==> src/rtl/adc_spi_pkg.sv <==
// Shared types and constants for the ADC SPI scan controller.
//   scan_state_e : scan FSM state encoding
//   READ_OP      : opcode placed in the top bits of a channel-select read
//   NOP_CMD      : all-zero command, sent on the last frame of a scan
//   ch_width()   : channel index width for a given channel count (min 1)
package adc_spi_pkg;

    typedef enum logic [1:0] {
        ST_IDLE  = 2'd0,
        ST_FRAME = 2'd1,
        ST_CONV  = 2'd2
    } scan_state_e;

    localparam int          READ_OP_W = 5;
    localparam logic [4:0]  READ_OP   = 5'b11001;
    localparam logic [63:0] NOP_CMD   = '0;

    function automatic int ch_width(input int n_ch);
        return (n_ch <= 1) ? 1 : $clog2(n_ch);
    endfunction

endpackage

==> src/rtl/adc_spi_scan_ctrl_spi_frame_engine.sv <==
// One cs_n-low SPI frame, mode 0.
//   go      : start a frame (ignored while a frame is running)
//   cmd     : command word, shifted out MSB first on mosi
//   miso    : ADC serial data, sampled on the clk cycle sclk rises
//   cs_n    : low for exactly FRAME_W*2*CLK_DIV clk cycles
//   sclk    : registered serial clock, idles low
//   mosi    : serial command, 0 whenever cs_n is high
//   done    : combinational, high on the clk cycle whose edge ends the frame
//   rx_data : first DATA_W miso samples of the latest frame, MSB first
module spi_frame_engine #(
    parameter int DATA_W  = 16,
    parameter int FRAME_W = 32,
    parameter int CLK_DIV = 2
) (
    input  logic               clk,
    input  logic               rst_n,
    input  logic               go,
    input  logic [FRAME_W-1:0] cmd,
    input  logic               miso,
    output logic               cs_n,
    output logic               sclk,
    output logic               mosi,
    output logic               done,
    output logic [DATA_W-1:0]  rx_data
);

    localparam int HALF_N = 2 * FRAME_W;
    localparam int HALF_W = $clog2(HALF_N);
    localparam int DIV_W  = (CLK_DIV > 1) ? $clog2(CLK_DIV) : 1;

    logic               active_q, active_d;
    logic               sclk_q, sclk_d;
    logic               mosi_q, mosi_d;
    logic [DIV_W-1:0]   div_q, div_d;
    logic [HALF_W-1:0]  half_q, half_d;
    logic [FRAME_W-1:0] tx_q, tx_d;
    logic [DATA_W-1:0]  rx_q, rx_d;
    logic               tick;

    always_comb begin
        active_d = active_q;
        sclk_d   = sclk_q;
        mosi_d   = mosi_q;
        div_d    = div_q;
        half_d   = half_q;
        tx_d     = tx_q;
        rx_d     = rx_q;
        tick     = active_q && (div_q == '0);
        // The last falling point of sclk is also the edge that raises cs_n.
        done     = tick && sclk_q && (half_q == HALF_W'(HALF_N - 1));

        if (!active_q) begin
            if (go) begin
                active_d = 1'b1;
                sclk_d   = 1'b0;
                div_d    = DIV_W'(CLK_DIV - 1);
                half_d   = '0;
                mosi_d   = cmd[FRAME_W-1];
                tx_d     = cmd << 1;
            end
        end else if (tick) begin
            div_d  = DIV_W'(CLK_DIV - 1);
            half_d = half_q + 1'b1;
            if (!sclk_q) begin
                sclk_d = 1'b1;
                // half_q is even on a rising point; half_q/2 is the bit index.
                if ((int'(half_q) >> 1) < DATA_W) begin
                    rx_d = DATA_W'({rx_q, miso});
                end
            end else begin
                sclk_d = 1'b0;
                if (done) begin
                    active_d = 1'b0;
                    mosi_d   = 1'b0;
                end else begin
                    mosi_d = tx_q[FRAME_W-1];
                    tx_d   = tx_q << 1;
                end
            end
        end else begin
            div_d = div_q - 1'b1;
        end
    end

    always_ff @(posedge clk or negedge rst_n) begin
        if (!rst_n) begin
            active_q <= 1'b0;
            sclk_q   <= 1'b0;
            mosi_q   <= 1'b0;
            div_q    <= '0;
            half_q   <= '0;
            tx_q     <= '0;
            rx_q     <= '0;
        end else begin
            active_q <= active_d;
            sclk_q   <= sclk_d;
            mosi_q   <= mosi_d;
            div_q    <= div_d;
            half_q   <= half_d;
            tx_q     <= tx_d;
            rx_q     <= rx_d;
        end
    end

    assign cs_n    = ~active_q;
    assign sclk    = sclk_q;
    assign mosi    = mosi_q;
    assign rx_data = rx_q;

endmodule

==> src/rtl/adc_spi_scan_ctrl.sv <==
// Multi-channel scan controller for a SAR ADC behind SPI with a ready pin.
// Walks the latched channel mask in ascending order, one frame per channel
// plus a trailing NOP frame; each frame returns the previous frame's result.
//   start/cont_en/ch_mask : scan trigger, continuous enable, channel mask
//   busy                  : scan in progress
//   dout/dout_ch/dout_valid : result, its channel, one-cycle strobe
//   timeout_err           : one-cycle strobe when rvs never came
//   rvs/miso              : ADC ready and serial data
//   cs_n/sclk/mosi        : SPI pins (mode 0)
//
// state    | meaning
// ---------+-------------------------------------------------------------
// ST_IDLE  | no scan; waiting for start or cont_en with a non-zero mask
// ST_FRAME | cs_n low, frame engine shifting command out and result in
// ST_CONV  | cs_n high; min T_CSH, then rvs (or re-arm of a continuous scan)
module adc_spi_scan_ctrl
    import adc_spi_pkg::*;
#(
    parameter int DATA_W  = 16,
    parameter int FRAME_W = 32,
    parameter int CLK_DIV = 2,
    parameter int N_CH    = 4,
    parameter int CH_W    = ch_width(N_CH),
    parameter int T_CSH   = 100,
    parameter int TIMEOUT = 1000
) (
    input  logic              clk,
    input  logic              rst_n,
    input  logic              start,
    input  logic              cont_en,
    input  logic [N_CH-1:0]   ch_mask,
    output logic              busy,
    output logic [DATA_W-1:0] dout,
    output logic [CH_W-1:0]   dout_ch,
    output logic              dout_valid,
    output logic              timeout_err,
    input  logic              rvs,
    input  logic              miso,
    output logic              cs_n,
    output logic              sclk,
    output logic              mosi
);

    localparam int CSH_W    = (T_CSH > 0) ? $clog2(T_CSH + 1) : 1;
    localparam int TO_W     = (TIMEOUT > 0) ? $clog2(TIMEOUT + 1) : 1;
    localparam int CSH_LOAD = (T_CSH > 0) ? T_CSH - 1 : 0;
    localparam int TO_LOAD  = (TIMEOUT > 0) ? TIMEOUT - 1 : 0;

    scan_state_e       state_q, state_d;
    logic [N_CH-1:0]   rem_q, rem_d;
    logic              cur_vld_q, cur_vld_d;
    logic [CH_W-1:0]   cur_ch_q, cur_ch_d;
    logic              pend_vld_q, pend_vld_d;
    logic [CH_W-1:0]   pend_ch_q, pend_ch_d;
    logic              rearm_q, rearm_d;
    logic [CSH_W-1:0]  csh_q, csh_d;
    logic [TO_W-1:0]   to_q, to_d;
    logic [DATA_W-1:0] dout_q, dout_d;
    logic [CH_W-1:0]   dout_ch_q, dout_ch_d;
    logic              dout_valid_q, dout_valid_d;
    logic              timeout_err_q, timeout_err_d;

    logic [N_CH-1:0]    walk_src;
    logic [CH_W-1:0]    nxt_ch;
    logic               nxt_found;
    logic [FRAME_W-1:0] cmd;
    logic               launch;
    logic               go;
    logic               frame_done;
    logic [DATA_W-1:0]  rx_data;

    spi_frame_engine #(
        .DATA_W  (DATA_W),
        .FRAME_W (FRAME_W),
        .CLK_DIV (CLK_DIV)
    ) u_frame (
        .clk     (clk),
        .rst_n   (rst_n),
        .go      (go),
        .cmd     (cmd),
        .miso    (miso),
        .cs_n    (cs_n),
        .sclk    (sclk),
        .mosi    (mosi),
        .done    (frame_done),
        .rx_data (rx_data)
    );

    // Mask walker: the live mask is only looked at when a scan starts from
    // idle; inside a scan the remaining-channel copy is used.
    always_comb begin
        walk_src  = (state_q == ST_IDLE) ? ch_mask : rem_q;
        nxt_found = |walk_src;
        nxt_ch    = '0;
        for (int i = N_CH - 1; i >= 0; i--) begin
            if (walk_src[i]) nxt_ch = CH_W'(i);
        end
        cmd = FRAME_W'(NOP_CMD);
        if (nxt_found) begin
            cmd = FRAME_W'({READ_OP, nxt_ch}) << (FRAME_W - READ_OP_W - CH_W);
        end
    end

    always_comb begin
        state_d       = state_q;
        rem_d         = rem_q;
        cur_vld_d     = cur_vld_q;
        cur_ch_d      = cur_ch_q;
        pend_vld_d    = pend_vld_q;
        pend_ch_d     = pend_ch_q;
        rearm_d       = rearm_q;
        csh_d         = (csh_q != '0) ? csh_q - 1'b1 : csh_q;
        to_d          = (to_q != '0) ? to_q - 1'b1 : to_q;
        dout_d        = dout_q;
        dout_ch_d     = dout_ch_q;
        dout_valid_d  = 1'b0;
        timeout_err_d = 1'b0;
        launch        = 1'b0;
        go            = 1'b0;

        case (state_q)
            ST_IDLE: begin
                if ((start || cont_en) && nxt_found) launch = 1'b1;
            end
            ST_FRAME: begin
                if (frame_done) begin
                    if (pend_vld_q) begin
                        dout_d       = rx_data;
                        dout_ch_d    = pend_ch_q;
                        dout_valid_d = 1'b1;
                    end
                    if (cur_vld_q) begin
                        state_d = ST_CONV;
                        csh_d   = CSH_W'(CSH_LOAD);
                        to_d    = TO_W'(TO_LOAD);
                    end else if (cont_en && (|ch_mask)) begin
                        // Next continuous scan: only the cs_n-high time applies.
                        state_d = ST_CONV;
                        rem_d   = ch_mask;
                        rearm_d = 1'b1;
                        csh_d   = CSH_W'(CSH_LOAD);
                    end else begin
                        state_d = ST_IDLE;
                    end
                end
            end
            ST_CONV: begin
                if ((csh_q == '0) && (rvs || rearm_q)) begin
                    launch = 1'b1;
                end else if (!rearm_q && (to_q == '0)) begin
                    timeout_err_d = 1'b1;
                    cur_vld_d     = 1'b0;
                    state_d       = ST_IDLE;
                end
            end
            default: state_d = ST_IDLE;
        endcase

        if (launch) begin
            go         = 1'b1;
            state_d    = ST_FRAME;
            rem_d      = walk_src & ~(N_CH'(1) << nxt_ch);
            pend_vld_d = cur_vld_q;
            pend_ch_d  = cur_ch_q;
            cur_vld_d  = nxt_found;
            cur_ch_d   = nxt_ch;
            rearm_d    = 1'b0;
        end
    end

    always_ff @(posedge clk or negedge rst_n) begin
        if (!rst_n) begin
            state_q       <= ST_IDLE;
            rem_q         <= '0;
            cur_vld_q     <= 1'b0;
            cur_ch_q      <= '0;
            pend_vld_q    <= 1'b0;
            pend_ch_q     <= '0;
            rearm_q       <= 1'b0;
            csh_q         <= '0;
            to_q          <= '0;
            dout_q        <= '0;
            dout_ch_q     <= '0;
            dout_valid_q  <= 1'b0;
            timeout_err_q <= 1'b0;
        end else begin
            state_q       <= state_d;
            rem_q         <= rem_d;
            cur_vld_q     <= cur_vld_d;
            cur_ch_q      <= cur_ch_d;
            pend_vld_q    <= pend_vld_d;
            pend_ch_q     <= pend_ch_d;
            rearm_q       <= rearm_d;
            csh_q         <= csh_d;
            to_q          <= to_d;
            dout_q        <= dout_d;
            dout_ch_q     <= dout_ch_d;
            dout_valid_q  <= dout_valid_d;
            timeout_err_q <= timeout_err_d;
        end
    end

    assign busy        = (state_q != ST_IDLE);
    assign dout        = dout_q;
    assign dout_ch     = dout_ch_q;
    assign dout_valid  = dout_valid_q;
    assign timeout_err = timeout_err_q;

endmodule
==> config.mk <==
export PLATFORM = ihp-sg13g2
export DESIGN_NAME = adc_spi_scan_ctrl
export DESIGN_NICKNAME = d
export VERILOG_FILES = /design/src/rtl/adc_spi_pkg.sv /design/src/rtl/adc_spi_scan_ctrl_spi_frame_engine.sv /design/src/rtl/adc_spi_scan_ctrl.sv
export SDC_FILE = /design/constraint.sdc
export NUM_CORES = 1
export LEC_CHECK = 0
export BUFFER_PORTS_ARGS = -buffer_cell sg13g2_buf_1
export CAP_MARGIN = 20
export CELL_PAD_IN_SITES_DETAIL_PLACEMENT = 1
export CELL_PAD_IN_SITES_GLOBAL_PLACEMENT = 1
export CORE_MARGIN = 25
export CORE_UTILIZATION = 49
export CTS_CLUSTER_SIZE = 7
export DETAILED_ROUTE_END_ITERATION = 7
export PLACE_DENSITY_LB_ADDON = 0.25
export SLEW_MARGIN = 15
export SYNTH_ARGS = -nofsm -noshare
export SYNTH_HDL_FRONTEND = slang
export SYNTH_SLANG_ARGS = --single-unit
==> constraint.sdc <==
create_clock -name clk -period 1.4 [get_ports clk]
set_input_delay 0.14 -clock clk [delete_from_list [all_inputs] [get_ports clk]]
set_output_delay 0.14 -clock clk [all_outputs]
set_load 0.02 [all_outputs]
==> metrics.txt, run 1 <==
Min-Delay Path Class=in2reg; DR vias=2,878; clock slew at reported path FFs=40 ps; simple-gate share of the synthesized area=17.6%; Setup CP Type=reg2reg; pwr/cell area=980 mW/mm^2; most frequent cells in the layout=dfrbpq_1 (82), buf_1 (58), inv_1 (35), mux2_1 (35), o21ai_1 (30); Layout area overhead=13.0%; layout cell share with drive strength beyond 1=7.94%; WL Metal4=223 um; post-synth top area share=58.2%; clk_skew=5.28 ps; crit path launch type=flip-flop; most common cell after layout, fill and taps aside=dfrbpq_1; CTS tree=done; Mapped Nets=362; worst-path maximum fanout=7; routed len/inst=27.9 um; register area share after synthesis=58.2%; Critical Path AT=1490 ps; RSZ-0062 raised after global routing=no; fin nets=439; synthesized area per cell=19.6 um^2; iteration-0 DRC count of the detailed router=150; Critical Path Source=to_q[0]; final instance area=0.00780 mm^2; hpwl dp=9280 um; Worst Max-Slew Pin Slew=284 ps; Setup crit end kind=flip-flop; Compound-Gate Fraction of Synth Area=8.81%; Max Cap Viol=0; CP cell instances=nor4_2, nand4_1, nor2b_2, buf_1, o21ai_1; vias in the first global route=3,055; main area contributors after synthesis=dfrbpq_1 (58%), mux2_1 (9.2%), o21ai_1 (3.9%); Initial Util=49.9%; largest net degree at the start of global routing=17; TritonCTS buffer count=17; DR pass1 iterations=4; max-fanout violation count=1; Synth Cell Area=0.00690 mm^2; Fmax=780 MHz; max-slew violations=0; gr usage total=6.15%; Setup-failing EPs final=0; final period utilization=91.6%; io pins=34; Layout Utilization=56.4%; total design power=7640 uW; clk root buf=buf_4; relative slew slack=88.7%; Ys Warns=1; cell accounting for the most synthesized area=dfrbpq_1; VDD IR max=0.00658 V; # rows=31; routed wl Metal3=5130 um; tap cells=0; Die ar.=0.0284 mm^2; Antenna Diode Count=0; CTS Buffer Depth=2; htree depth=4; Clk Latency, worst-skew pair=330 ps; total negative slack=0 ps; RD Place Congestion=0.483; Die H=169 um; worst hold slack=74.7 ps; synth unique cells=35; DRC violations left=0; Tmin final=1280 ps; Highest Signal Layer=Metal4; family with the most delay on the worst path=simple AND/OR/NAND/NOR gates; violations in the final reports=max-fanout violations; FF-to-FF Start=to_q[0]; critical path buffer and inverter count=1; mux cell area share after synthesis=9.49%; GR Overflow Total=0; Hold Fails Final Rpt=0; Worst path slowest cell=nand4_1; worst path required time=1610 ps; number of clock sinks=82; Port Buffers=33; largest family of logic cells by synthesized area=simple AND/OR/NAND/NOR gates; Die X=169 um; status=complete, but fails checks; antenna violations before repair=0; post-synthesis register bit count=82; vias per cell=6.53; Post-Place Cell Area=0.00730 mm^2; first-pass GRT wire length=20,000 um; Total Wirelength=12,300 um; setup bufs post-CTS=0; Metal2 WL=6950 um; Post-Syn Instances=352; post-route ant nets=0; P_leak=0.383 uW; post-synthesis xor/xnor area fraction=2.31%; hold_sp=ch_mask[0]; Core Box Area=0.0138 mm^2; CP peak stage delay=320 ps
[layout make-up]
cell class | count | area [um^2]
fillers | 871 | 6040
flip-flops and latches | 82 | 4020
multi-input cells | 237 | 2640
repair buffers | 69 | 555
clock buffers | 17 | 392
inverters | 22 | 122
clock inverters | 14 | 76.2
[worst reg2reg max path, stage delays in order, from the launching register on]
cell,delay (ps)
dfrbpq_1,230
nor4_2,240
nand4_1,320
nor2b_2,100
buf_1,180
o21ai_1,100
[stage by stage]
stage               std cells  worst slack [ps]
global placement          408              85.8
CTS                       441               101
floorplan                 352               225
finish                    441               118
detailed placement        408              70.8
global route              441              3.97
[state kept, by name, summed over array words and instances (netlist names), 2 cells and up]
register         count
csh_q                7
cur_ch_q             2
dout                16
dout_ch              2
pend_ch_q            2
rem_q                4
state_q              2
to_q                10
u_frame.half_q       6
u_frame.rx_data     16
u_frame.tx_q         6
[layer usage]
| metal | vias up | global-route usage (%) |
|---|---|---|
| Metal4 | 0 | 0.221 |
| Metal1 | 1475 | - |
| Metal5 | - | 0 |
| Metal2 | 1348 | 16.0 |
| Metal3 | 55 | 9.15 |
[path summary, 6_finish.rpt]
check                                       to  slack (ps)  cells after the start
min                                   rem_q[0]          70                      3
max reg2reg                            to_q[6]         120                      5
min reg2reg                        cur_ch_q[1]         310                      2
max                                    to_q[6]         120                      5
max in group asynchronous  u_frame.rx_data[13]         890                      3
min in group asynchronous              dout[2]         170                      1
[cells by family (layout without fill, tap and decap cells)]
logic type / after synthesis / after routing
xor gates and xnor gates: 11 / 11
AOI/OAI and AO/OA: 61 / 61
and+or+nand+nor: 129 / 129
buffers and inverters: 33 / 122
DFF: 82 / 82
muxes: 36 / 36
[synth_stat cells]
cell      instances
or3_1             3
buf_2             4
a21oi_1          15
mux2_1           35
nor4_2            4
buf_4             3
dfrbpq_1         82
nand2_2           1
o21ai_1          30
nand3b_1          3
nand4_1           4
buf_8             1
nor3_1           17
mux2_2            1
or4_1             2
xor2_1            5
xnor2_1           6
nand2b_1         16
and4_1            1
nor2_2            1
buf_1             3
and3_1            2
nand3_1          15
a221oi_1          5
a22oi_1           7
a21o_1            4
inv_2             1
nand2_1          23
nor2_1           17
and2_1            6
nor2b_1           7
inv_1            21
nor4_1            3
or2_1             3
nor2b_2           1
[what timing repair did]
| item | CTS | global route |
|---|---|---|
| gates resized for setup | 0 | 1 |
| hold endpoints to repair | 2 | 0 |
| endpoints found under the setup margin | 0 | 1 |
| hold buffers | 2 | 0 |
[power by group]
part	switching [uW]	total (uW)	internal [uW]
combinational	844	1630	782
clock	624	1520	891
sequential	369	4500	4130
total	1840	7640	5810
(Power assumes the default switching activity.)
==> run 2: changes to the inputs <==
--- a/config.mk
+++ b/config.mk
@@ -5,14 +5,14 @@
 export SDC_FILE = /design/constraint.sdc
 export NUM_CORES = 1
 export LEC_CHECK = 0
-export BUFFER_PORTS_ARGS = -buffer_cell sg13g2_buf_1
 export CAP_MARGIN = 20
 export CELL_PAD_IN_SITES_DETAIL_PLACEMENT = 1
 export CELL_PAD_IN_SITES_GLOBAL_PLACEMENT = 1
 export CORE_MARGIN = 25
-export CORE_UTILIZATION = 49
+export CORE_UTILIZATION = 51
 export CTS_CLUSTER_SIZE = 7
 export DETAILED_ROUTE_END_ITERATION = 7
+export DONT_BUFFER_PORTS = 1
 export PLACE_DENSITY_LB_ADDON = 0.25
 export SLEW_MARGIN = 15
 export SYNTH_ARGS = -nofsm -noshare
==> run 2 against run 1 <==
Against the previous run:
- the flow still finishes with violations (max-fanout violations)
- count of clock-buffer cells in the layout stayed put
- clock power hardly changed
- critical path depth unchanged
- register-to-register slack is essentially flat
- largest cell class unchanged
- routed wire length down 3.7%
- total power rose by 0.59%
- global-route usage fell by 0.14 points
- die area shrank 2.8%
- sequential power about the same
- core utilization rose by 1.8 points
- cell count shrank 7.3%
- cell area shrank 2.1%
==> metrics.txt, run 2 (synthesis gave the netlist of run 1 again) <==
status=complete, but fails checks; violations in the final reports=max-fanout violations; Initial Util=52.6% (+2.7 points); Clk Latency, worst-skew pair=340 ps (about the same); gr usage total=6.01% (-0.14 points); crit path launch type=flip-flop; layout cell share with drive strength beyond 1=7.58% (-0.36 points); largest net degree at the start of global routing=83 (+66); CTS tree=done; antenna violations before repair=0 (unchanged); most common cell after layout, fill and taps aside=dfrbpq_1; Post-Place Cell Area=0.00698 mm^2 (-4.3%); routed len/inst=29.0 um (+3.8%); Metal2 WL=6900 um (-0.62%); Min-Delay Path Class=in2reg; max-fanout violation count=3 (+2); worst path required time=1620 ps (about the same); vias per cell=6.45 (-1.2%); worst-path maximum fanout=8 (+1); htree depth=4 (unchanged); GR Overflow Total=0 (unchanged); Hold Fails Final Rpt=0 (unchanged); Highest Signal Layer=Metal4; Setup-failing EPs final=0 (unchanged); iteration-0 DRC count of the detailed router=153 (+2.0%); vias in the first global route=2,901 (-5.0%); Setup crit end kind=flip-flop; hpwl dp=8410 um (-9.4%); max-slew violations=0 (unchanged); clk root buf=buf_4; DR vias=2,638 (-8.3%); TritonCTS buffer count=17 (unchanged); clock slew at reported path FFs=40 ps (about the same); critical path buffer and inverter count=1 (unchanged); Die ar.=0.0277 mm^2 (-2.8%); DRC violations left=0 (unchanged); FF-to-FF Start=u_frame.half_q[4]; Critical Path Source=u_frame.half_q[4]; VDD IR max=0.00888 V (+35%); Total Wirelength=11,800 um (-3.7%); CP peak stage delay=230 ps (-90 ps); total negative slack=0 ps (unchanged); setup bufs post-CTS=0 (unchanged); tap cells=0 (unchanged); family with the most delay on the worst path=simple AND/OR/NAND/NOR gates; RD Place Congestion=0.465 (-3.8%); Worst path slowest cell=nor4_2; P_leak=0.351 uW (-8.4%); Core Box Area=0.0131 mm^2 (-5.2%); relative slew slack=69.2% (-20 points); Critical Path AT=1500 ps (about the same); Antenna Diode Count=0 (unchanged); io pins=34 (unchanged); final instance area=0.00764 mm^2 (-2.1%); clk_skew=3.20 ps (-2.08 ps); Setup CP Type=reg2reg; Worst Max-Slew Pin Slew=773 ps (+489 ps); # rows=30 (-3.2%); DR pass1 iterations=4 (unchanged); Tmin final=1280 ps (-3.65 ps); CP cell instances=nand3_1, nor4_2, nand2_1, buf_1, mux2_1; final period utilization=91.3% (-0.26 points); first-pass GRT wire length=19,400 um (-3.0%); routed wl Metal3=4780 um (-6.8%); RSZ-0062 raised after global routing=no; number of clock sinks=82 (unchanged); most frequent cells in the layout=dfrbpq_1 (82), inv_1 (35), mux2_1 (35), o21ai_1 (30), buf_1 (25); CTS Buffer Depth=2 (unchanged); Layout area overhead=10.6%; Port Buffers=0 (-100%); Die H=166 um (-1.4%); hold_sp=ch_mask[3]; Fmax=782 MHz (+0.29%); post-route ant nets=0 (unchanged); pwr/cell area=1010 mW/mm^2 (+2.7%); Die X=166 um (-1.4%); fin nets=407 (-7.3%); Max Cap Viol=0 (unchanged); WL Metal4=156 um (-30%)
==> run 2: cell count changes in the layout (fill, tap and decap cells not counted), sizes merged <==
cell and change:
dlygate4sd3 +6, buf -38
==> run 2: tightest hold or removal path: stages <==
cell and delay [ps]:
nand3_1 30, a21o_1 90, nand3_1 60
==> run 2: worst paths after layout <==
kind / end / cells after the start / slack, ps
max in group asynchronous: u_frame.rx_data[13] / 1 / 400
setup reg to reg: dout_ch[0] / 5 / 120
setup / recovery: dout_ch[0] / 5 / 120
hold / removal: rem_q[3] / 3 / 30
min in group asynchronous: u_frame.half_q[2] / 2 / 470
hold reg to reg: cur_ch_q[1] / 2 / 320
==> run 2: repair_timing <==
| action | CTS | global route |
|---|---|---|
| setup endpoints to repair | 0 | 2 |
| gates resized for setup | 0 | 1 |
| hold buffers | 6 | 3 |
| hold endpoints to repair | 82 | 29 |
==> run 2: layout make-up <==
cell class,count,area [um^2]
timing repair buffer,37,385
sequential,82,4020
inverter,22,122
multi-input combinational,237,2640
clock inverter,14,76.2
fill,803,5480
clock buffer,17,392
==> run 2: where the power goes <==
group | switching, uW | total [uW] | internal [uW]
Sequential | 377 | 4530 | 4150
Clock | 633 | 1530 | 892
Combinational | 833 | 1640 | 803
==> run 2: through the flow <==
stage                     hold slack, ps  utilization [%]  total power (uW)  worst slack [ps]  instances
after detailed placement             247             53.2              6140               134        369
after global placement               245             53.2              6040               163        369
after CTS                          -56.2             57.6              7700               117        406
after floorplan                      212                -              5670               225        352
after global routing                23.7             58.2              8100              8.58        409
final                               25.9             58.2              7690               121        409
==> run 2: per-layer routing <==
layer / GRT usage (%) / up-vias
Metal1: - / 1403
Metal2: 15.9 / 1211
Metal3: 8.83 / 24
Metal4: 0.143 / 0
Metal5: 0 / -
==> run 3: changes to the inputs <==
--- a/config.mk
+++ b/config.mk
@@ -6,10 +6,8 @@
 export NUM_CORES = 1
 export LEC_CHECK = 0
 export CAP_MARGIN = 20
-export CELL_PAD_IN_SITES_DETAIL_PLACEMENT = 1
-export CELL_PAD_IN_SITES_GLOBAL_PLACEMENT = 1
-export CORE_MARGIN = 25
-export CORE_UTILIZATION = 51
+export CORE_MARGIN = 24
+export CORE_UTILIZATION = 60
 export CTS_CLUSTER_SIZE = 7
 export DETAILED_ROUTE_END_ITERATION = 7
 export DONT_BUFFER_PORTS = 1
==> run 3 against run 2 <==
Against the previous run:
- the flow still finishes with violations (max-fanout violations)
- setup slack better by 10 ps
- flip-flop and latch count stayed put
- non-clock buffer count is 4 lower
- count of clock-buffer cells in the layout stayed put
- register-to-register slack hardly changed
- die area is 13% lower
- clock power hardly changed
- cell area is 0.45% lower
- combinational power is 4% lower
- routed wire length is 11% lower
- via count is 0.61% higher
- critical path type unchanged
- largest cell class unchanged
==> metrics.txt, run 3 (synthesis gave the netlist of run 1 again) <==
Flop pwr share=59.5% (+0.6 points); hpwl dp=7490 um (-11%); total negative slack=0 ps (unchanged); status=complete, but fails checks; htree depth=4 (unchanged); Clk pwr share=19.8% (about the same); antenna violations before repair=0 (unchanged); Setup crit end kind=flip-flop; internal power=5830 uW (-0.21%); Setup CP Type=reg2reg; Tmin final=1270 ps (-10.2 ps); VDD IR max=0.00816 V (-8.1%); Metal2 WL=5770 um (-16%); most common cell after layout, fill and taps aside=dfrbpq_1; Total Wirelength=10,600 um (-11%); vias per cell=6.55 (+1.6%); DR vias=2,654 (+0.61%); Hold Fails Final Rpt=0 (unchanged); crit path launch type=flip-flop; WL Metal4=209 um (+34%); Critical Path AT=1490 ps (about the same); vias in the first global route=2,787 (-3.9%); post-CTS resize count=0 (unchanged); GR Overflow Total=0 (unchanged); # rows=27 (-10%); number of clock sinks=82 (unchanged); fin nets=403 (-0.98%); switching power=1770 uW (-4.2%); layout cell share with drive strength beyond 1=7.41% (-0.17 points); DR pass1 iterations=4 (unchanged); gr usage total=6.35% (+0.34 points); Net Sw Frac=23.2% (-0.73 points); Min-Delay Path Class=in2reg; Die X=155 um (-6.7%); clk root buf=buf_4; worst path required time=1620 ps (about the same); total design power=7600 uW (-1.2%); Layout area overhead=10.1%; iteration-0 DRC count of the detailed router=206 (+35%); max-slew violations=0 (unchanged); largest net degree at the start of global routing=83 (unchanged); most frequent cells in the layout=dfrbpq_1 (82), inv_1 (35), mux2_1 (35), o21ai_1 (30), nand2_1 (23); Initial Util=63.2% (+11 points); Worst path slowest cell=a221oi_1; pwr/cell area=1000 mW/mm^2 (-0.71%); Antenna Diode Count=0 (unchanged); Clk Latency, worst-skew pair=330 ps (about the same); CTS Buffer Depth=2 (unchanged); clk_skew=5.12 ps (+1.92 ps); Max Cap Viol=0 (unchanged); Worst Slack Setup Final=131 ps (+10.2 ps); Die ar.=0.0241 mm^2 (-13%); CTS tree=done; first-pass GRT wire length=17,400 um (-10%); worst-path maximum fanout=5 (-3); max-fanout violation count=2 (-1); Port Buffers=0 (unchanged); tap cells=0 (unchanged); DRC violations left=0 (unchanged); violations in the final reports=max-fanout violations; worst slack, placed=124 ps (-9.47 ps); Fmax=788 MHz (+0.80%); relative slew slack=89.3% (+20 points); Setup-failing EPs final=0 (unchanged); Core Box Area=0.0109 mm^2 (-17%); io pins=34 (unchanged); P_leak=0.258 uW (-27%); Die H=155 um (-6.7%); clock slew at reported path FFs=40 ps (about the same); Worst Max-Slew Pin Slew=267 ps (-506 ps); Crit path top cell by count=nor3_1; combinational fraction of design power=20.7% (-0.6 points); post-route ant nets=0 (unchanged); CP peak stage delay=270 ps (+40 ps); CP cell instances=nor3_1, nand4_1, a221oi_1, nor3_1, a21o_1; final period utilization=90.6% (-0.73 points); RD Place Congestion=0.493 (+6.0%); routed len/inst=26.1 um (-9.9%); RSZ-0062 raised after global routing=no; routed wl Metal3=4590 um (-4.1%); TritonCTS buffer count=17 (unchanged)
run 3: cell count changes in the layout (fill, tap and decap cells not counted):
cell           before  now
buf_1              25   22
buf_2               3    1
buf_4               1    3
dlygate4sd3_1       8    7
nor3_1             16   17
nor3_2              1    0
run 3: power by group through the flow:
stage | Sequential (uW) | Combinational, uW | Clock [uW]
2_1_floorplan | 4460 | 1210 | 0
3_3_place_gp | 4540 | 1460 | 0
3_5_place_dp | 4560 | 1520 | 0
4_1_cts | 4530 | 1540 | 1530
5_1_grt | 4600 | 1760 | 1630
6_report | 4520 | 1580 | 1500
run 3: metrics by stage:
| step | area [um^2] | util [%] | hold WS (ps) | cells |
|---|---|---|---|---|
| 2_1_floorplan | 6900 | - | 212 | 352 |
| 3_3_place_gp | 6970 | 63.8 | 239 | 365 |
| 3_5_place_dp | 6970 | 63.8 | 240 | 365 |
| 4_1_cts | 7530 | 68.9 | -58.3 | 402 |
| 5_1_grt | 7600 | 69.6 | 38.6 | 405 |
| 6_report | 7600 | 69.6 | 66.8 | 405 |
run 3: area by class of cell:
cell class / instances / area [um^2]
Sequential cell: 82 / 4020
Clock inverter: 14 / 76.2
Multi-Input combinational cell: 237 / 2640
Timing Repair Buffer: 33 / 357
Fill cell: 483 / 3320
Clock buffer: 17 / 392
Inverter: 22 / 122
run 3: path summary, 6_finish.rpt:
| check | startpoint | end | slack, ps | cells past startpoint |
|---|---|---|---|---|
| max in group asynchronous | rst_n | rem_q[3] | 910 | 1 |
| hold / removal | ch_mask[0] | rem_q[1] | 70 | 4 |
| min in group asynchronous | rst_n | u_frame.rx_data[0] | 80 | 1 |
| hold reg to reg | cur_ch_q[1] | cur_ch_q[1] | 290 | 2 |
| setup reg to reg | csh_q[5] | u_frame.tx_q[26] | 130 | 5 |
| setup / recovery | csh_q[5] | u_frame.tx_q[26] | 130 | 5 |
run 3: critical path: cells and delay by family (launching register included):
kind / cells / cell delay, ps
AO/OA/AOI/OAI: 2 / 390
flip-flops: 1 / 210
AND/OR/NAND/NOR: 3 / 560
run 3: what timing repair did:
item                                    4_1_cts  5_1_grt
hold buffers                                  6        2
endpoints found under the setup margin        0        1
hold endpoints to repair                     72       75
setup buffers                                 0        1
run 3: metal layers:
layer / GRT usage [%] / share of wire [%]
Metal2: 16.2 / 55
Metal3: 9.89 / 43
Metal4: 0.0379 / 2.0
Metal5: 0 / 0
